==> src/rtl/mem_wb_stage.sv <==
// MEM/WB pipeline register with load extraction and writeback source selection.
// Optional retired-instruction counter enabled by defining WB_INSTRET_EN.
module mem_wb_stage #(
  parameter int XLEN = 32
) (
  input  logic            clk,
  input  logic            rst,
  input  logic            stall,
  input  logic            flush,
  input  logic            valid_m,
  input  logic            reg_write_m,
  input  logic [1:0]      result_src_m,
  input  logic [2:0]      funct3_m,
  input  logic [4:0]      rd_m,
  input  logic [XLEN-1:0] alu_result_m,
  input  logic [XLEN-1:0] read_data_m,
  input  logic [XLEN-1:0] pc_plus4_m,
  input  logic [XLEN-1:0] imm_m,
  output logic            rf_write_en,
  output logic [4:0]      rf_a3,
  output logic [XLEN-1:0] rf_write_data,
  output logic            valid_w,
  output logic [4:0]      fwd_rd_w,
  output logic [XLEN-1:0] fwd_data_w
`ifdef WB_INSTRET_EN
  ,
  output logic [63:0]     instret
`endif
);

  logic            valid_r;
  logic            reg_write_r;
  logic [1:0]      result_src_r;
  logic [2:0]      funct3_r;
  logic [4:0]      rd_r;
  logic [XLEN-1:0] alu_result_r;
  logic [XLEN-1:0] read_data_r;
  logic [XLEN-1:0] pc_plus4_r;
  logic [XLEN-1:0] imm_r;

  logic [XLEN-1:0] load_data_s;
  logic [XLEN-1:0] wb_data_s;
  logic            write_en_s;

  // Byte/half lane select from the low address bits, then sign or zero extend.
  function automatic logic [31:0] load_extract(input logic [2:0]  f3,
                                               input logic [1:0]  off,
                                               input logic [31:0] word);
    logic [7:0]  b;
    logic [15:0] h;
    logic [31:0] r;
    case (off)
      2'b00:   b = word[7:0];
      2'b01:   b = word[15:8];
      2'b10:   b = word[23:16];
      2'b11:   b = word[31:24];
      default: b = word[7:0];
    endcase
    h = off[1] ? word[31:16] : word[15:0];
    case (f3)
      3'b000:  r = {{24{b[7]}}, b};
      3'b100:  r = {24'h00_0000, b};
      3'b001:  r = {{16{h[15]}}, h};
      3'b101:  r = {16'h0000, h};
      default: r = word;
    endcase
    return r;
  endfunction

  // Pipeline register: rst > flush > stall > load.
  always_ff @(posedge clk) begin
    if (rst || flush) begin
      valid_r      <= 1'b0;
      reg_write_r  <= 1'b0;
      result_src_r <= 2'b00;
      funct3_r     <= 3'b000;
      rd_r         <= 5'd0;
      alu_result_r <= {XLEN{1'b0}};
      read_data_r  <= {XLEN{1'b0}};
      pc_plus4_r   <= {XLEN{1'b0}};
      imm_r        <= {XLEN{1'b0}};
    end else if (!stall) begin
      valid_r      <= valid_m;
      reg_write_r  <= reg_write_m;
      result_src_r <= result_src_m;
      funct3_r     <= funct3_m;
      rd_r         <= rd_m;
      alu_result_r <= alu_result_m;
      read_data_r  <= read_data_m;
      pc_plus4_r   <= pc_plus4_m;
      imm_r        <= imm_m;
    end
  end

  // Writeback source selection from the registered fields.
  always_comb begin
    load_data_s = load_extract(funct3_r, alu_result_r[1:0], read_data_r);
    case (result_src_r)
      2'b00:   wb_data_s = alu_result_r;
      2'b01:   wb_data_s = load_data_s;
      2'b10:   wb_data_s = pc_plus4_r;
      2'b11:   wb_data_s = imm_r;
      default: wb_data_s = alu_result_r;
    endcase
    if (valid_r && reg_write_r && (rd_r != 5'd0)) begin
      write_en_s = 1'b1;
    end else begin
      write_en_s = 1'b0;
    end
  end

  // A stalled valid instruction keeps writing the same value every cycle.
  assign rf_write_en   = write_en_s;
  assign rf_a3         = rd_r;
  assign rf_write_data = wb_data_s;
  assign valid_w       = valid_r;
  assign fwd_rd_w      = write_en_s ? rd_r : 5'd0;
  assign fwd_data_w    = wb_data_s;

`ifdef WB_INSTRET_EN
  logic [63:0] instret_r;

  // Count an instruction when it leaves WB; a stalled one is counted once.
  always_ff @(posedge clk) begin
    if (rst) begin
      instret_r <= 64'd0;
    end else if (valid_r && !stall) begin
      instret_r <= instret_r + 64'd1;
    end
  end

  assign instret = instret_r;
`endif

endmodule
==> config.mk <==
export PLATFORM = asap7
export DESIGN_NAME = mem_wb_stage
export DESIGN_NICKNAME = d
export VERILOG_FILES = /design/src/rtl/mem_wb_stage.sv
export SDC_FILE = /design/constraint.sdc
export NUM_CORES = 1
export LEC_CHECK = 0
export ABC_CLOCK_PERIOD_IN_PS = 340
export BUFFER_PORTS_ARGS = -buffer_cell BUFx4_ASAP7_75t_R
export CAP_MARGIN = 30
export CORE_MARGIN = 2
export CORE_UTILIZATION = 54
export CORNER = BC
export CTS_CLUSTER_DIAMETER = 10
export DETAILED_ROUTE_END_ITERATION = 16
export PLACE_DENSITY = 0.82
export SYNTH_ARGS = -nofsm -noshare
export SYNTH_HDL_FRONTEND = slang
export SYNTH_SLANG_ARGS = --single-unit
export TNS_END_PERCENT = 20
==> constraint.sdc <==
# times in ps, capacitances in fF
create_clock -name clk -period 340 [get_ports clk]
set_clock_uncertainty 10 [all_clocks]
set_input_delay 68 -clock clk [delete_from_list [all_inputs] [get_ports clk]]
set_output_delay 68 -clock clk [all_outputs]
set_load 5 [all_outputs]
==> results of run 1 <==
## layer usage
layer / up-vias / track usage (%)
M7: - / 0
M6: 0 / 0
M5: 0 / 5.84
M4: 166 / 6.65
M3: 556 / 16.7
M2: 4202 / 21.5
M1: 3064 / -
## state kept, by name, indices dropped and copies added, names as in the netlist
| name | cells |
|---|---|
| read_data_r | 32 |
| imm_r | 32 |
| pc_plus4_r | 32 |
| result_src_r | 2 |
| valid_w | 1 |
| funct3_r | 3 |
| alu_result_r | 32 |
| rf_a3 | 5 |
| reg_write_r | 1 |
## worst max-delay path, cell delays in order, from the launching register on
cell      delay (ps)
DFFHQNx2          54
NAND2x1            8
OA211x2           29
AO221x2           27
OA211x2           27
OR3x2             26
BUFx4             23
## Yosys cell counts
cell and number:
AND2x2 16, AND3x1 3, AND4x1 2, AND5x1 1
AO21x1 36, AO221x1 5, AO221x2 1, AO22x1 2
AOI21x1 5, AOI22x1 5, BUFx2 100, BUFx3 2
BUFx6f 1, DFFHQNx1 140, INVx1 50, INVx2 1
NAND2x1 116, NOR2x1 10, OA211x2 162, OA21x2 24
OAI21x1 6, OAI22x1 29, OR2x2 53, OR3x1 19
OR3x2 1, OR4x1 2
## stage by stage
stage	power [W]	TNS, ps
after floorplan	0.000913	0
after global placement	0.00102	0
after detailed placement	0.00102	0
after CTS	0.00175	0
after global routing	0.00179	-58.2
final	0.00175	0
## what timing repair did
item | 4_1_cts | 5_1_grt
pin swaps | 0 | 12
endpoints found under the setup margin | 54 | 64
gates resized for setup | 10 | 12
setup buffers | 4 | 1
## path summary, 6_finish.rpt
| kind | from | end | slack (ps) | cells past startpoint |
|---|---|---|---|---|
| max | alu_result_r[1] | fwd_data_w[15] | 3 | 6 |
| min | pc_plus4_m[21] | pc_plus4_r[21] | 20 | 2 |
| max reg2reg | result_src_r[0] | result_src_r[0] | 193 | 3 |
| min reg2reg | alu_result_r[18] | alu_result_r[18] | 39 | 2 |
## where the power goes
| group | leakage (nW) | internal (W) | total (W) | switching (W) |
|---|---|---|---|---|
| sequential | 22.9 | 0.000652 | 0.000675 | 0.0000223 |
| combinational | 62.4 | 0.000182 | 0.000331 | 0.000149 |
| clock | 5.88 | 0.000473 | 0.000748 | 0.000275 |
| total | 91.2 | 0.00131 | 0.00175 | 0.000446 |
## area by class of cell
type	count	area, um^2
Clock buffer	24	5.45
Clock inverter	8	0.744
Fill cell	963	55.6
Inverter	51	2.32
Multi-Input combinational cell	498	51.7
Sequential cell	140	40.9
Tap cell	100	2.92
Timing Repair Buffer	240	24.8
## cells in the final DEF, fill, tap and decap left out, types with 11 or more instances in the layout
cell	instances
OAI22x1	29
AND2x2	16
BUFx4	220
OA21x2	24
NAND2x1	116
OR2x2	53
DFFHQNx1	138
OR3x1	18
OA211x2	162
BUFx3	11
AO21x1	36
INVx1	47
BUFx10	16
## cells by family after synthesis
kind of cell           Yosys count  synth area share [%]
buffers and inverters          154                  9.65
AO/OA/AOI/OAI                  275                  31.2
flip-flops                     140                  40.0
AND/OR/NAND/NOR                223                  19.2
==> results.json, run 1 <==
{
  "p_leak_nw": 91.2,
  "synth-seq-area-share_pct": 40.0,
  "syn_nets": 936,
  "placed_cells": 1024,
  "cp_max_fo": 7,
  "end_kind": "primary output",
  "dieWidth_um": 17.8,
  "grt_pass1_vias": 7320,
  "final_antenna_net_count": 0,
  "clock_sinks": 140,
  "grt_max_degree": 100,
  "place_ws_ps": 45.1,
  "finalHoldViolations": 0,
  "fin_nets": 1092,
  "drt_first_pass_iters": 4,
  "yosys_warnings": 1,
  "rows": 50,
  "holdWs_ps": 19.6,
  "syn-cell-area_um2": 102,
  "clk_latency_ps": 61,
  "syn_inst": 792,
  "setup_viol": 0,
  "period_minus_slack_ps": 337,
  "dpl-instance-area_um2": 122,
  "initialDrtViolationCount": 297,
  "fin_util_pct": 69.8,
  "hpwl_um": 2080,
  "status": "finished, final reports clean",
  "yosys_register_bits": 140,
  "fmax_mhz": 2970,
  "die-height_um": 17.8,
  "grt_pass1_wl_um": 4080,
  "setup_slack_ps": 3.20,
  "wl_m4_um": 379,
  "yosysUniqueCellTypes": 26,
  "synth_top_area_share_pct": 40.0,
  "clk_path_buf_depth": 2,
  "fin_crit_sh_pct": 99.1,
  "viasPerCell": 7.53,
  "slew_violations": 0,
  "wl_m2_um": 972,
  "areaGrowthSynthToFinish_pct": 26.1,
  "cp-start-kind": "register",
  "routedWlPerCell_um": 2.56,
  "rsz0062_at_grt": "yes",
  "core_area_um2": 184,
  "vias": 7988,
  "cts_made_buffers": 17,
  "arrival_ps": 259,
  "port_buffers": 219,
  "worst_slew_pin_slew_ps": 179,
  "io_pins": 220,
  "gr-total-overflow": 0,
  "ir_drop_mv": 4.29,
  "initial_core_util_pct": 55.4,
  "gp_congestion": 0.605,
  "path_class": "register to primary output",
  "routed.top_layer": "M5",
  "cts_tree": "built",
  "drive_above_1_share_pct": 56.0,
  "layoutNonFillerInstCount": 1061,
  "drcViolationCount": 0,
  "slew_headroom_pct": 44.0,
  "antenna_cells": 0,
  "fin_area_um2": 129,
  "track_usage_pct": 10.2,
  "yosysTopAreaCell": "DFFHQNx1",
  "clk_pin_slew_ps": 13,
  "hold_class": "input port to register",
  "h-tree-depth": 4,
  "synth_area_per_cell_um2": 0.129,
  "hold_buffers": 0,
  "yosys-top-cells-area": "DFFHQNx1, OA211x2, NAND2x1, BUFx2, OR2x2",
  "root_buffer": "BUFx4",
  "required_ps": 262,
  "cap_violations": 0,
  "routed_wl_um": 2710,
  "dieArea_um2": 315,
  "route.m3.wl_um": 1120,
  "p_per_area_nw_per_um2": 13600
}
Note: power is estimated with default switching activity, not from simulation.
==> run 2, diff against run 1 <==
--- a/config.mk
+++ b/config.mk
@@ -5,6 +5,7 @@
 export SDC_FILE = /design/constraint.sdc
 export NUM_CORES = 1
 export LEC_CHECK = 0
+export ABC_AREA = 1
 export ABC_CLOCK_PERIOD_IN_PS = 340
 export BUFFER_PORTS_ARGS = -buffer_cell BUFx4_ASAP7_75t_R
 export CAP_MARGIN = 30
==> results.json, run 2 <==
{
  "cts_made_buffers": 17,
  "slew_headroom_pct": 61.9,
  "final_common_cell": "BUFx4",
  "hold_buffers": 0,
  "root_buffer": "BUFx4",
  "clock_sinks": 140,
  "worstSetupStartpoint": "alu_result_r[1]",
  "required_ps": 262,
  "slew_violations": 0,
  "fin_util_pct": 73.0,
  "port_buffers": 219,
  "hold_class": "input port to register",
  "core_area_um2": 187,
  "finalHoldViolations": 0,
  "drt_first_pass_iters": 4,
  "cap_violations": 0,
  "final_antenna_net_count": 0,
  "gr-total-overflow": 0,
  "yosys_warnings": 1,
  "yosys-top-cells-area": "DFFHQNx1, OA211x2, NAND2x1, BUFx2, OAI21x1",
  "drcViolationCount": 0,
  "yosysTopAreaCell": "DFFHQNx1",
  "ys_dominant_reg_cell": "DFFHQNx1",
  "vias": 8198,
  "r2r_end": "funct3_r[1]",
  "synth_common_cells": "NAND2x1, DFFHQNx1, OA211x2",
  "fmax_mhz": 2950,
  "layoutNonFillerInstCount": 1081,
  "antenna_cells": 0,
  "rows": 50,
  "syn-cell-area_um2": 105,
  "die-height_um": 17.9,
  "endpoint": "fwd_data_w[29]",
  "clk_latency_ps": 61,
  "viasPerCell": 7.58,
  "syn_nets": 932,
  "fin_area_um2": 136,
  "dieArea_um2": 321,
  "initialDrtViolationCount": 250,
  "synth.most_common_cell": "NAND2x1",
  "gp_congestion": 0.588,
  "syn_inst": 788,
  "hpwl_um": 2170,
  "grt_max_degree": 71,
  "yosys_register_bits": 140,
  "areaGrowthSynthToFinish_pct": 30.0,
  "status": "finished, final reports clean",
  "p_leak_nw": 95.6,
  "setup_viol": 0,
  "worst_slew_pin_slew_ps": 122,
  "fin_crit_sh_pct": 99.7,
  "final_cell_mix": "BUFx4, NAND2x1, OA211x2, DFFHQNx1, OAI21x1",
  "dieWidth_um": 17.9,
  "io_pins": 220,
  "synth-seq-area-share_pct": 39.0,
  "end_kind": "primary output",
  "worstRegToRegCells": 3,
  "arrival_ps": 261,
  "clk_path_buf_depth": 2,
  "ir_drop_mv": 5.21,
  "rsz0062_at_grt": "yes",
  "cp_max_fo": 8,
  "yosysUniqueCellTypes": 24,
  "clk_pin_slew_ps": 12,
  "fillCellCount": 862,
  "cp-start-kind": "register",
  "h-tree-depth": 4,
  "async_reset_ff_share_pct": 0,
  "dpl-instance-area_um2": 124,
  "cts_tree": "built",
  "place_ws_ps": 36.1,
  "setup_slack_ps": 1.12,
  "drive_above_1_share_pct": 53.8,
  "grt_pass1_wl_um": 4220,
  "initial_core_util_pct": 56.1,
  "track_usage_pct": 10.4,
  "placed_cells": 1029,
  "synth_top_area_share_pct": 39.0,
  "period_minus_slack_ps": 339,
  "holdWs_ps": 20.0,
  "p_per_area_nw_per_um2": 13200,
  "fin_nets": 1112,
  "grt_pass1_vias": 7673,
  "routedWlPerCell_um": 2.65,
  "synth_area_per_cell_um2": 0.133,
  "routed_wl_um": 2860,
  "r2r_slack_ps": 202,
  "r2r-start": "funct3_r[1]",
  "path_class": "register to primary output"
}
==> run 2: cell types whose count changed in the layout (fill, tap and decap cells not counted), moves of 19 or more <==
cell     previous run  this run
BUFx4             220       189
BUFx3              11        30
OAI22x1            29         2
AO21x1             36        17
NOR2x1              9        28
OR2x2              53         0
OA211x2           162       140
NAND2x1           116       162
OAI21x1             6        38
OA22x2              0        25
==> run 2: logic make-up after synthesis <==
logic type | count (synthesis) | share of synthesized area [%]
compound gates | 275 | 31.1
simple gates | 235 | 20.8
flops | 140 | 39.0
buf+inv | 138 | 9.18
==> run 2: area by class of cell <==
class	count	area (um^2)	area share (%)
multi-input combinational	510	56.1	41.2
tap	100	2.92	2.14
timing repair inverter	1	0.0729	0.0535
sequential	140	40.9	30.0
inverter	36	1.75	1.28
clock inverter	3	0.262	0.193
timing repair buffer	262	27.8	20.4
clock buffer	29	6.31	4.64
==> run 2: how the worst min path moves through the flow <==
stage / start / endpoint / slack [ps] / depth (start not counted)
6_report: imm_m[24] / imm_r[24] / 20 / 2
2_1_floorplan: pc_plus4_r[2] / pc_plus4_r[2] / 45 / 2
3_5_place_dp: imm_r[0] / imm_r[0] / 46 / 2
4_1_cts: imm_m[24] / imm_r[24] / 19 / 2
3_3_place_gp: pc_plus4_r[6] / pc_plus4_r[6] / 46 / 2
5_1_grt: alu_result_m[26] / alu_result_r[26] / 16 / 2
==> run 2: per-stage QoR <==
step,setup TNS [ps],total power [W]
detailed placement,0,0.00101
CTS,-385,0.00178
finish,0,0.00180
global placement,0,0.00101
global route,-196,0.00183
floorplan,0,0.000906
==> run 2: where the power goes <==
part / switching (W) / internal (W) / total, W
sequential: 0.0000251 / 0.000653 / 0.000678
combinational: 0.000160 / 0.000174 / 0.000334
clock: 0.000261 / 0.000526 / 0.000787
total: 0.000446 / 0.00135 / 0.00180
==> run 2: metal layers <==
| metal | global-route usage, % | up-vias | wire length, um |
|---|---|---|---|
| M1 | - | 3082 | - |
| M2 | 20.1 | 4357 | 907 |
| M3 | 19.9 | 611 | 1380 |
| M4 | 6.41 | 148 | 395 |
| M5 | 4.63 | 0 | 179 |
| M6 | 0 | 0 | 0 |
| M7 | 0 | - | 0 |
==> run 2: repair_timing <==
item / in CTS / in global routing
pin swaps: 0 / 7
resized for setup: 13 / 80
gates cloned: 0 / 3
setup buffers: 0 / 17
setup endpoints to repair: 64 / 64
==> run 2: critical path, stage by stage, from the launching register on <==
cell and delay [ps]:
DFFHQNx2 53, INVx3 14, NAND2x1 9, NAND2x1 13, NAND2x1 11, AOI21x1 19, BUFx10 26, NOR3x2 12
OAI21x1 16, BUFx6f 19
